[src/rtl/issue_scoreboard.sv]
// In-order issue controller: scoreboard of pending register writes, hazard
// detection (RAW/WAW/multiplier/writeback port) and writeback slot scheduling.
module issue_scoreboard #(
  parameter int ALU_LAT = 1,
  parameter int LSU_LAT = 2,
  parameter int MUL_LAT = 3
) (
  input  logic       clk,
  input  logic       reset,
  input  logic       id_valid,
  input  logic [3:0] id_opcode,
  input  logic [2:0] id_rd,
  input  logic [2:0] id_rs1,
  input  logic [2:0] id_rs2,
  input  logic       id_imm_flag,
  input  logic       is_branch_taken,
  output logic       stall,
  output logic       issue_valid,
  output logic [1:0] issue_unit,
  output logic [3:0] issue_opcode,
  output logic [2:0] issue_rd,
  output logic [7:0] busy_mask,
  output logic       wb_valid,
  output logic [2:0] wb_rd
);

  localparam logic [1:0] UNIT_ALU = 2'd0;
  localparam logic [1:0] UNIT_MUL = 2'd1;
  localparam logic [1:0] UNIT_LSU = 2'd2;
  localparam logic [1:0] UNIT_BR  = 2'd3;

  logic [7:0] r_busy;
  logic [6:0] r_resValid;
  logic [2:0] r_resRd [7];
  logic [2:0] r_mulCnt;
  logic       r_issueValid;
  logic [1:0] r_issueUnit;
  logic [3:0] r_issueOpcode;
  logic [2:0] r_issueRd;

  logic       w_isNop, w_isMul, w_isLsu, w_isBr, w_writesRd, w_reserves;
  logic [1:0] w_unit;
  logic [2:0] w_lat;
  logic [7:0] w_wbClear, w_effBusy, w_resExt, w_busyNext;
  logic       w_raw, w_waw, w_mulBusy, w_wbConflict, w_hazard, w_accept, w_issue;
  logic [6:0] w_resValidNext;
  logic [2:0] w_resRdNext [7];

  assign w_isNop    = (id_opcode == 4'h0);
  assign w_isMul    = (id_opcode == 4'hA) || (id_opcode == 4'hB);
  assign w_isLsu    = (id_opcode == 4'hC);
  assign w_isBr     = (id_opcode >= 4'hD);
  assign w_unit     = w_isMul ? UNIT_MUL : w_isLsu ? UNIT_LSU : w_isBr ? UNIT_BR : UNIT_ALU;
  assign w_lat      = w_isMul ? 3'(MUL_LAT) : w_isLsu ? 3'(LSU_LAT) : 3'(ALU_LAT);
  assign w_writesRd = !w_isNop && !w_isBr;
  // r0 writes use no writeback port, so they neither reserve nor conflict
  assign w_reserves = w_writesRd && (id_rd != 3'd0);

  assign wb_valid  = r_resValid[0];
  assign wb_rd     = r_resRd[0];
  assign w_wbClear = wb_valid ? (8'b1 << wb_rd) : 8'b0;
  assign w_effBusy = r_busy & ~w_wbClear;
  assign w_resExt  = {1'b0, r_resValid};

  assign w_raw        = w_effBusy[id_rs1] || (!id_imm_flag && w_effBusy[id_rs2]);
  assign w_waw        = w_writesRd && w_effBusy[id_rd];
  assign w_mulBusy    = w_isMul && (r_mulCnt != 3'd0);
  assign w_wbConflict = w_reserves && w_resExt[w_lat];
  assign w_hazard     = id_valid && !w_isNop && (w_raw || w_waw || w_mulBusy || w_wbConflict);

  assign stall    = w_hazard && !is_branch_taken && !reset;
  assign w_accept = id_valid && !w_hazard && !is_branch_taken && !reset;
  assign w_issue  = w_accept && !w_isNop;

  // Shift reservations toward the head; a new reservation lands at L-1 so it
  // reaches the head exactly L cycles after acceptance.
  always_comb begin
    w_busyNext = r_busy & ~w_wbClear;
    if (w_issue && w_reserves) w_busyNext[id_rd] = 1'b1;
    for (int i = 0; i < 6; i++) begin
      w_resValidNext[i] = r_resValid[i+1];
      w_resRdNext[i]    = r_resRd[i+1];
    end
    w_resValidNext[6] = 1'b0;
    w_resRdNext[6]    = 3'd0;
    if (w_issue && w_reserves) begin
      w_resValidNext[w_lat - 3'd1] = 1'b1;
      w_resRdNext[w_lat - 3'd1]    = id_rd;
    end
  end

  always_ff @(posedge clk) begin
    if (reset) begin
      r_busy        <= 8'd0;
      r_resValid    <= 7'd0;
      for (int i = 0; i < 7; i++) r_resRd[i] <= 3'd0;
      r_mulCnt      <= 3'd0;
      r_issueValid  <= 1'b0;
      r_issueUnit   <= 2'd0;
      r_issueOpcode <= 4'd0;
      r_issueRd     <= 3'd0;
    end else begin
      r_busy     <= w_busyNext;
      r_resValid <= w_resValidNext;
      for (int i = 0; i < 7; i++) r_resRd[i] <= w_resRdNext[i];
      if (w_issue && w_isMul)
        r_mulCnt <= 3'(MUL_LAT - 1);
      else if (r_mulCnt != 3'd0)
        r_mulCnt <= r_mulCnt - 3'd1;
      r_issueValid <= w_issue;
      if (w_issue) begin
        r_issueUnit   <= w_unit;
        r_issueOpcode <= id_opcode;
        r_issueRd     <= id_rd;
      end
    end
  end

  assign issue_valid  = r_issueValid;
  assign issue_unit   = r_issueUnit;
  assign issue_opcode = r_issueOpcode;
  assign issue_rd     = r_issueRd;
  assign busy_mask    = r_busy;

endmodule

[config.mk]
export PLATFORM = asap7
export DESIGN_NAME = issue_scoreboard
export DESIGN_NICKNAME = d
export VERILOG_FILES = /design/src/rtl/issue_scoreboard.sv
export SDC_FILE = /design/constraint.sdc
export NUM_CORES = 1
export LEC_CHECK = 0
export BUFFER_PORTS_ARGS = -buffer_cell BUFx3_ASAP7_75t_R
export CAP_MARGIN = 0
export CORE_MARGIN = 1
export CORE_UTILIZATION = 35
export CORNER = WC
export CTS_BUF_LIST = BUFx4_ASAP7_75t_R
export CTS_CLUSTER_DIAMETER = 25
export DETAILED_ROUTE_END_ITERATION = 8
export PLACE_DENSITY = 0.6
export SYNTH_ARGS = -nofsm -noshare
export SYNTH_HDL_FRONTEND = slang
export SYNTH_SLANG_ARGS = --single-unit
[constraint.sdc]
# times in ps, capacitances in fF
create_clock -name clk -period 650 [get_ports clk]
set_input_delay 97.5 -clock clk [delete_from_list [all_inputs] [get_ports clk]]
set_output_delay 97.5 -clock clk [all_outputs]
set_load 2 [all_outputs]
==> impl_results.md, run 1 <==
* FMAX at roughly 1600 MHz
* Fillers at between 400 and 500
* Leak Pwr at 453.3 nW
* Sequential share of the synthesized area at 0.3385
* GRT Residual Overflow at 0
* Post-synth cell types at 31
* DRC viols at 0
* Multi-input gate area at between 15 and 20 sq um
* Wire per inst at ~1.8 um
* Total routed wirelength at ~600 um
* H-tree levels at 2
* Post-route minimum period at roughly 630 ps
* Ys flop type: DFFHQNx1
* Antenna-violating nets left at 0
* Cell area after layout at approximately 33 sq um
* Vias per cell at 6.329
* Clock Pin Slew Worst Setup and Hold Paths at between 30 and 40 ps
* Post-route worst setup slack at about 23 ps
* Status: complete, no violations
* Worst skew pair latency at ~79 ps
* Worst-Margin Slew at roughly 110 ps
* RSZ-0062 raised after global routing: false
* Core Area at approximately 80 sq um
* CP required at approximately 550 ps
* Largest net degree at the start of global routing at 24
* Synth Register Bits at 33
* Final Slew Violations at 0
* Post-CTS Hold Buffers at 0
* Total track usage at 0.06026
* Crit share post-route at 0.9652
* Cells after Synth at ~240
* Maxcap violations at 0
* Die Span Y at between 10 and 15 um
* Placer Congestion at a little under 0.6
* Net count, final at 285
* Std-Cell Rows at 33
* Fin Hold WS at 46.41 ps
* Number of global-route vias before repair at between 1500 and 2000
* Initial DRC Count at 74
* Antenna diodes at 0
* Syn nets at 254
* Pwr dens at ~2800 nW/um^2
* CTS sink cnt at 33
* Slew headroom at 0.6420
* Die area at between 100 and 150 sq um
* VDD IR max at 0.7255 mV
* Top Ports at a little over 40
* Placed insts at 326
* Longest Clk Path Bufs at 2
* Mean Syn Cell Area at about 0.12 sq um
* Area Overhead vs Synth at 17.18%
* First-pass GRT wire length at slightly above 900 um
* Post-Syn Area at between 20 and 30 sq um
* TNS Setup at 0 ps
* Synth Warn # at 1
* Root buffer cell: BUFx4
* Worst setup path category: reg2out
* CP Capture Type: primary output
* Setup crit start kind: flip-flop
* Clk_skew at slightly above 5 ps
* Number of CTS-inserted buffers at 5
* Port-buffer cells at 40
* Share of layout cells above drive strength 1 at 0.3843
* Detailed Place HPWL at around 460 um
* Post-Place Worst Slack at 20.13 ps
* Via count at around 2100
* HP Class: in2reg
* Initial Util at 0.3560
* # setup viols final at 0
* FF/Latch Area at between 9 and 10 sq um
* Asr flop ratio synth at 0
* Placement Cell Area at around 33 sq um
* Drt pass-1 iters at 4
* Max Fanout on Critical Path at 6
* Final hold vios at 0
* Finished Layout Cells at about 330
* CTS tree: built
* Crit path DAT at around 530 ps
* Die W at around 11 um
* Post-CTS setup buffer count at 0
layout by cell type, fill, tap and decap left out:
| master | synthesis | routed |
|---|---|---|
| BUFx3 | 1 | 40 |
| INVx1 | 35 | 35 |
| DFFHQNx1 | 33 | 33 |
| AND3x1 | 18 | 18 |
| AND2x2 | 15 | 15 |
| AO21x1 | 15 | 15 |
| NAND2x1 | 12 | 12 |
| OA21x2 | 12 | 12 |
| NOR2x1 | 11 | 11 |
| AO32x1 | 9 | 9 |
| AOI21x1 | 6 | 6 |
| BUFx4 | 0 | 6 |
| BUFx2 | 20 | 6 |
| OA211x2 | 5 | 5 |
| INVx2 | 2 | 4 |
| OR4x1 | 4 | 4 |
| OR2x2 | 4 | 4 |
| OA31x2 | 4 | 4 |
| AND4x1 | 5 | 4 |
| OAI21x1 | 3 | 3 |
| AOI211x1 | 3 | 3 |
| NOR3x1 | 3 | 3 |
| AND2x4 | 3 | 3 |
| OR3x1 | 2 | 2 |
| AO22x1 | 2 | 2 |
| AND5x1 | 2 | 2 |
| OA221x2 | 1 | 1 |
| OR5x1 | 1 | 1 |
| AO221x1 | 1 | 1 |
| NAND3x1 | 1 | 1 |
| AND4x2 | 0 | 1 |
| AND5x2 | 1 | 1 |
| BUFx5 | 0 | 1 |
cells by family after synthesis:
logic type             share of synthesized area
buffers and inverters                     0.1226
DFF                                       0.3385
AOI/OAI and AO/OA                         0.2554
and+or+nand+nor                           0.2836
repair_timing:
action                                  in CTS  in global routing
resized for setup                            0                  1
endpoints found under the hold margin        0                  0
endpoints found under the setup margin       0                  2
per-layer routing:
metal	vias up	global-route usage	wire length [um]
M1	860	-	-
M2	1117	0.1385	255
M3	107	0.1094	261
M4	30	0.02181	45
M5	0	0.02576	26
M6	0	0	0
M7	-	0	0
state kept, by name, indices dropped and copies added (netlist names):
signal,flops
issue_rd,3
issue_unit,2
r_resRd,9
r_resValid,3
issue_opcode,4
issue_valid,1
r_mulCnt,3
busy_mask,8
metrics by stage:
step | util | total power, mW
detailed placement | 0.4078 | 0.06558
finish | 0.4171 | 0.09374
global route | 0.4171 | 0.09637
floorplan | - | 0.06142
global placement | 0.4078 | 0.06562
CTS | 0.4169 | 0.09407
critical path, cell delays in order, from the launching register on:
cell and delay (ps):
DFFHQNx1 113, OR4x1 78, AND2x2 39, AND3x1 24, OR5x1 76, NAND3x1 34
NAND2x1 17, OA21x2 37, BUFx3 30
power by group:
group | total, mW | switching, mW | internal (mW)
sequential | 0.0490 | 0.000469 | 0.0485
clock | 0.0300 | 0.0164 | 0.0136
combinational | 0.0147 | 0.00817 | 0.00618
total | 0.0937 | 0.0250 | 0.0683
path summary, 6_finish.rpt:
kind                            cells after the start     startpoint             to  slack (ps)
worst max-delay path                                8  r_resRd[0][0]          stall          23
worst min register to register                      1  r_resValid[1]  r_resValid[0]          86
worst min-delay path                                2          reset  r_resValid[0]          46
worst max register to register                      9  r_resRd[0][0]  issue_unit[0]          35
cell usage after synthesis (2+ instances only):
| master | count | area [sq um] |
|---|---|---|
| AND2x2 | 15 | 1.312 |
| AND2x4 | 3 | 0.4374 |
| AND3x1 | 18 | 1.575 |
| AND4x1 | 5 | 0.5103 |
| AND5x1 | 2 | 0.2333 |
| AO21x1 | 15 | 1.312 |
| AO22x1 | 2 | 0.2624 |
| AO32x1 | 9 | 1.050 |
| AOI211x1 | 3 | 0.5249 |
| AOI21x1 | 6 | 0.6998 |
| BUFx2 | 20 | 1.458 |
| BUFx6f | 2 | 0.2916 |
| DFFHQNx1 | 33 | 9.623 |
| INVx1 | 35 | 1.531 |
| INVx2 | 2 | 0.1166 |
| NAND2x1 | 12 | 1.050 |
| NOR2x1 | 11 | 0.9623 |
| NOR3x1 | 3 | 0.4811 |
| OA211x2 | 5 | 0.5832 |
| OA21x2 | 12 | 1.225 |
| OA31x2 | 4 | 0.8748 |
| OAI21x1 | 3 | 0.3499 |
| OR2x2 | 4 | 0.3499 |
| OR3x1 | 2 | 0.1750 |
| OR4x1 | 4 | 0.4082 |
layout make-up:
type,instances,area share
timing repair buffer,47,0.1217
clock buffer,6,0.01838
sequential,33,0.2888
tap,66,0.05777
clock inverter,2,0.003501
multi-input combinational,143,0.4604
inverter,37,0.04945
(Power assumes the default switching activity.)
==> run 2: changes to the inputs <==
- ABC_AREA: unset -> 1
- PLACE_DENSITY: 0.6 -> 0.59
==> impl_results.md, run 2 <==
* Detailed Place HPWL at 521 um (was 459.3 um)
* Most frequent cell after synthesis: INVx1 (unchanged)
* Final Slew Violations at 0 (unchanged)
* Worst-Margin Slew at 203.2 ps (was 114.6 ps)
* Synth top area cells: DFFHQNx1 28%, AOI21x1 14%, NAND2x1 8.6% (was DFFHQNx1 34%, AND3x1 5.5%, INVx1 5.4%)
* Worst setup path category: reg2out (unchanged)
* CP required at 553 ps (about the same)
* CTS sink cnt at 33 (unchanged)
* Share of layout cells above drive strength 1 at 0.2440 (was 0.3843)
* Die area at 141.9 sq um (was 121.3 sq um)
* Clk_skew at 4.244 ps (was 5.104 ps)
* M2 Resource Use GR at 0.1319 (was 0.1385)
* Gr busiest metal: M2 (unchanged)
* Worst skew pair latency at 79 ps (about the same)
* Std-Cell Rows at 36 (was 33)
* Post-Syn Area at 34.39 sq um (was 28.43 sq um)
* Post-CTS setup buffer count at 0 (unchanged)
* CP Capture Type: primary output (unchanged)
* Cell area after layout at 39.67 sq um (was 33.32 sq um)
* Fin Hold WS at 50.28 ps (was 46.41 ps)
* RSZ-0062 raised after global routing: false (unchanged)
* Leading cell types in the layout, fill and taps excluded: 49 x INVx1, 40 x AOI21x1, 40 x BUFx3, 34 x NAND2x1, 31 x DFFHQNx1 (was 40 x BUFx3, 35 x INVx1, 33 x DFFHQNx1, 18 x AND3x1)
* First-pass GRT wire length at 1.061 mm (was 935 um)
* VDD IR max at 0.6722 mV (was 0.7255 mV)
* Most common cell after layout, fill and taps aside: INVx1 (was BUFx3)
* Grt M4 use at 0.02516 (was 0.02181)
* Synth Register Bits at 33 (unchanged)
* H-tree levels at 2 (unchanged)
* Top Ports at 41 (unchanged)
* Net count, final at 349 (was 285)
* Mean Syn Cell Area at 0.1178 sq um (was 0.1205 sq um)
* CTS tree: built (unchanged)
* FF/Latch Area at 9.652 sq um (was 9.623 sq um)
* Syn nets at 310 (was 254)
* Cells after Synth at 292 (was 236)
* Commonest cells post-synth: 49 x INVx1, 40 x AOI21x1, 34 x NAND2x1 (was 35 x INVx1, 33 x DFFHQNx1, 20 x BUFx2)
* Vias per cell at 5.859 (was 6.329)
* Area Overhead vs Synth at 15.35% (was 17.18%)
* DRC viols at 0 (unchanged)
* HP Class: in2reg (unchanged)
* Post-CTS Resized at 0 (unchanged)
* Maxcap violations at 0 (unchanged)
* Total routed wirelength at 641 um (was 589 um)
* Synth Warn # at 1 (unchanged)
* Core Area at 96.05 sq um (was 79.87 sq um)
* Drt pass-1 iters at 2 (was 4)
* Post-synth cell types at 27 (was 31)
* Pwr dens at 2471 nW/um^2 (was 2814 nW/um^2)
* Number of CTS-inserted buffers at 5 (unchanged)
* Fillers at 506 (was 429)
* Clock Pin Slew Worst Setup and Hold Paths at 33 ps (about the same)
* GRT Residual Overflow at 0 (unchanged)
* Via count at 2367 (was 2114)
* Top reg by flops: r_resRd (unchanged)
* Initial Util at 0.3581 (was 0.3560)
* Max reg flops at 9 (unchanged)
* Ys flop type: DFFHQNx1 (unchanged)
* Total track usage at 0.05909 (was 0.06026)
* Post-CTS Hold Buffers at 0 (unchanged)
* Status: complete, no violations (unchanged)
* Multi-input gate area at 20.53 sq um (was 15.34 sq um)
* Die W at 11.91 um (was 11.01 um)
* Sequential share of the synthesized area at 0.2798 (was 0.3385)
* Antenna-violating nets left at 0 (unchanged)
* Placer Congestion at 0.5264 (was 0.5818)
* TNS Setup at 0 ps (unchanged)
* Max Fanout on Critical Path at 4 (was 6)
* # setup viols final at 0 (unchanged)
* Final hold vios at 0 (unchanged)
* Post-synth top area share at 0.2798 (was 0.3385)
* Leading area contributor after synthesis: DFFHQNx1 (unchanged)
* Die Span Y at 11.91 um (was 11.01 um)
* Initial DRC Count at 49 (was 74)
* Crit share post-route at 0.9514 (was 0.9652)
* Root buffer cell: BUFx4 (unchanged)
* Leak Pwr at 503.0 nW (was 453.3 nW)
* GR Util M3 at 0.1169 (was 0.1094)
* Placement Cell Area at 38.93 sq um (was 32.57 sq um)
* Asr flop ratio synth at 0 (unchanged)
* Slew headroom at 0.3650 (was 0.6420)
* Longest Clk Path Bufs at 2 (unchanged)
* Number of global-route vias before repair at 2357 (was 1982)
* Crit path DAT at 521 ps (was 530 ps)
* Port-buffer cells at 40 (unchanged)
* Setup crit start kind: flip-flop (unchanged)
* FMAX at 1617 MHz (was 1594 MHz)
* Wire per inst at 1.587 um (was 1.763 um)
* Largest net degree at the start of global routing at 25 (was 24)
* Post-route minimum period at 618.4 ps (was 627.4 ps)
* Antenna diodes at 0 (unchanged)
-- run 2: cell count changes in the layout (fill, tap and decap cells not counted), sizes merged, moves of 11 or more --
| cell | change |
|---|---|
| NOR2 | +23 |
| NAND2 | +22 |
| AND2 | -11 |
| INV | +20 |
| NAND3 | +16 |
| AOI21 | +34 |
| OAI21 | +14 |
-- run 2: cell type report --
class | instances | share of cell area
repair buffers | 45 | 0.1011
inverters | 56 | 0.06725
clock inverters | 3 | 0.005145
multi-input cells | 190 | 0.5175
well taps | 72 | 0.05292
clock buffers | 5 | 0.01286
flip-flops and latches | 33 | 0.2433
-- run 2: report_power, final --
part	internal (mW)	switching, mW	leakage [nW]
combinational	0.00715	0.0124	407
sequential	0.0485	0.000489	84.6
clock	0.0121	0.0169	11.1
total	0.0677	0.0298	503
-- run 2: metrics by stage --
stage	setup slack, ps	utilization	power, mW	cells
after detailed placement	52.28	0.4053	0.07111	396
final	31.61	0.4130	0.09802	404
after floorplan	142.0	-	0.06639	292
after CTS	3.800	0.4127	0.09906	404
after global placement	59.69	0.4053	0.07103	396
after global routing	5.155	0.4130	0.1013	404
-- run 2: cells by family after synthesis --
family,count (synthesis),synth area share
buf+inv,69,0.1234
compound gates,75,0.2450
flops,33,0.2798
simple gates,115,0.3518
-- run 2: layer usage --
metal  share of wire  wire length [um]  vias up
M6                 0                 0        0
M7                 0                 0        -
M2              0.41               265     1247
M3              0.47               302       99
M4             0.089                57       16
M5             0.023                15        0
M1                 -                 -     1005
-- run 2: critical path, stage by stage, from the launching register on --
cell and delay [ps]:
DFFHQNx1 114, INVx4 24, NOR2x2 26, AOI21x1 52, INVx2 29, NAND2x1 23, NAND2x1 17, AOI21x1 28
NOR2x2 28, NAND3x2 33, AND2x2 36, BUFx3 27
-- run 2: path summary, 6_finish.rpt --
path                                      start         endpoint  slack (ps)  cells after the start
worst max-delay path              r_resRd[0][2]            stall          32                     11
worst min-delay path               id_opcode[0]  issue_opcode[0]          50                      3
worst max register to register    r_resRd[0][2]  issue_opcode[1]          75                     13
worst min register to register  issue_opcode[0]  issue_opcode[0]          79                      1
==> run 3: changes to the inputs <==
- BUFFER_PORTS_ARGS: -buffer_cell BUFx3_ASAP7_75t_R -> -buffer_cell BUFx2_ASAP7_75t_R
- GPL_TIMING_DRIVEN: unset -> 0
- RECOVER_POWER: unset -> 25
==> impl_results.md, run 3 (synthesis results as in run 2) <==
* Most common cell after layout, fill and taps aside: INVx1 (unchanged)
* Max Fanout on Critical Path at 5 (was 4)
* Post-CTS Hold Buffers at 0 (unchanged)
* GRT Residual Overflow at 0 (unchanged)
* Clk_skew at 3.932 ps (was 4.244 ps)
* Maxcap violations at 0 (unchanged)
* Setup crit start kind: flip-flop (unchanged)
* Placement Cell Area at 39.26 sq um (was 38.93 sq um)
* Fillers at 512 (was 506)
* Drt pass-1 iters at 2 (unchanged)
* CTS tree: built (unchanged)
* CP Capture Type: primary output (unchanged)
* Post-CTS Resized at 0 (unchanged)
* HP Class: in2reg (unchanged)
* Share of layout cells above drive strength 1 at 0.2493 (was 0.2440)
* Detailed Place HPWL at 529 um (was 521 um)
* Die Span Y at 11.91 um (unchanged)
* RSZ-0062 raised after global routing: false (unchanged)
* HP Start: id_opcode[0] (unchanged)
* Vias per cell at 5.760 (was 5.859)
* Max stage delay on crit path at 114 ps (about the same)
* Top Ports at 41 (unchanged)
* Status: complete, no violations (unchanged)
* Comb power frac at 0.208 (was 0.204)
* Max reg flops at 9 (unchanged)
* Internal at 0.06880 mW (was 0.06773 mW)
* Initial DRC Count at 29 (was 49)
* CP required at 553 ps (about the same)
* Port-buffer cells at 38 (was 40)
* H-tree levels at 2 (unchanged)
* Slowest CP cell: DFFHQNx1 (unchanged)
* R2R depth at 12 (was 13)
* Initial Util at 0.3581 (unchanged)
* Finished Core Util at 0.4158 (was 0.4130)
* Worst setup path category: reg2out (unchanged)
* First-pass GRT wire length at 1.044 mm (was 1.061 mm)
* FF/Latch Area at 9.623 sq um (was 9.652 sq um)
* Antenna-violating nets left at 0 (unchanged)
* CTS sink cnt at 33 (unchanged)
* Via count at 2356 (was 2367)
* P_sw at 0.02799 mW (was 0.02979 mW)
* Final hold vios at 0 (unchanged)
* Top reg by flops: r_resRd (unchanged)
* Die W at 11.91 um (unchanged)
* Worst skew pair latency at 78 ps (was 79 ps)
* Post-CTS setup buffer count at 0 (unchanged)
* Clk pwr share at 0.288 (was 0.296)
* Die area at 141.9 sq um (unchanged)
* Post-route minimum period at 617.1 ps (was 618.4 ps)
* FMAX at 1620 MHz (was 1617 MHz)
* Wire per inst at 1.572 um (was 1.587 um)
* Final Slew Violations at 0 (unchanged)
* Longest Clk Path Bufs at 2 (unchanged)
* Crit path DAT at 520 ps (was 521 ps)
* Cell area after layout at 39.93 sq um (was 39.67 sq um)
* Sequential power share at 0.504 (was 0.500)
* Multi-input gate area at 20.53 sq um (unchanged)
* R2r startpoint: r_resRd[0][2] (unchanged)
* Crit share post-route at 0.9494 (was 0.9514)
* Net count, final at 355 (was 349)
* Largest net degree at the start of global routing at 11 (was 25)
* Slew headroom at 0.6720 (was 0.3650)
* Switching Share at 0.2877 (was 0.3039)
* Total routed wirelength at 643 um (was 641 um)
* Crit path from: r_resRd[0][2] (unchanged)
* Crit path depth at 10 (was 11)
* Pwr dens at 2436 nW/um^2 (was 2471 nW/um^2)
* FF-to-FF setup slack at 109 ps (was 75 ps)
* Placed insts at 402 (was 396)
* Clock Pin Slew Worst Setup and Hold Paths at 30 ps (was 33 ps)
* TNS Setup at 0 ps (unchanged)
* Crit-path cells: NOR2x2 > INVx1 > OAI21x1 > AOI21x1 > OAI21x1 > AOI21x1 > NAND2x1 > NAND3x2 > AND2x2 > BUFx2 (was INVx4 > NOR2x2 > AOI21x1 > INVx2 > NAND2x1 > NAND2x1 > AOI21x1 > NOR2x2 > NAND3x2 > AND2x2 > BUFx3)
* Area Overhead vs Synth at 16.11% (was 15.35%)
* Number of global-route vias before repair at 2321 (was 2357)
* Placer Congestion at 0.5596 (was 0.5264)
* Number of CTS-inserted buffers at 5 (unchanged)
* DRC viols at 0 (unchanged)
* Worst path bufs/invs at 2 (was 3)
* Leak Pwr at 501.4 nW (was 503.0 nW)
* Finished Layout Cells at 409 (was 404)
* Antenna diodes at 0 (unchanged)
* Root buffer cell: BUFx4 (unchanged)
* Leading cell types in the layout, fill and taps excluded: 49 x INVx1, 44 x BUFx2, 40 x AOI21x1, 34 x NAND2x1, 33 x DFFHQNx1 (was 49 x INVx1, 40 x AOI21x1, 40 x BUFx3, 34 x NAND2x1, 31 x DFFHQNx1)
* Worst-Margin Slew at 105.0 ps (was 203.2 ps)
* Core Area at 96.05 sq um (unchanged)
* Kind of cell adding the most delay to the critical path: simple AND/OR/NAND/NOR gates (unchanged)
* Std-Cell Rows at 36 (unchanged)
* Hold Path Cell Cnt at 3 (unchanged)
* Pwr Total at 0.09730 mW (was 0.09802 mW)
* Total track usage at 0.05873 (was 0.05909)
* # setup viols final at 0 (unchanged)
* VDD IR max at 0.7055 mV (was 0.6722 mV)
[run 3: through the flow]
stage	setup WS, ps	hold slack (ps)
final	32.86	58.55
after global routing	4.779	58.70
after CTS	30.23	56.51
after detailed placement	85.52	78.55
after global placement	86.75	78.33
after floorplan	142.0	75.61
[run 3: worst paths after layout]
| check | end |
|---|---|
| max | stall |
| min | issue_opcode[0] |
| max reg2reg | issue_opcode[2] |
| min reg2reg | r_resValid[1] |
[run 3: worst min-delay path: stages]
cell and delay (ps):
BUFx2 29, OAI21x1 20, AOI21x1 13
[run 3: per-layer routing]
metal | vias to the layer above | track usage | wire length, um | part of all wire
M1 | 1016 | - | - | -
M2 | 1238 | 0.1287 | 271 | 0.42
M3 | 81 | 0.1162 | 298 | 0.46
M4 | 21 | 0.02574 | 54 | 0.084
M5 | 0 | 0.01557 | 19 | 0.030
M6 | 0 | 0 | 0 | 0
M7 | - | 0 | 0 | 0
[run 3: cell type report]
| type | instances | area share |
|---|---|---|
| Clock buffer | 6 | 0.01533 |
| Clock inverter | 1 | 0.001460 |
| Buffer | 13 | 0.03943 |
| Tap cell | 72 | 0.05257 |
| Sequential cell | 33 | 0.2410 |
| Multi-Input combinational cell | 190 | 0.5141 |
| Inverter | 56 | 0.06681 |
| Timing Repair Buffer | 38 | 0.06937 |
[run 3: power groups by stage]
stage	clock network, mW	logic (mW)	registers, mW
6_report	0.0281	0.0202	0.0490
5_1_grt	0.0297	0.0212	0.0490
4_1_cts	0.0285	0.0203	0.0490
3_5_place_dp	0	0.0203	0.0508
3_3_place_gp	0	0.0202	0.0508
2_1_floorplan	0	0.0156	0.0508
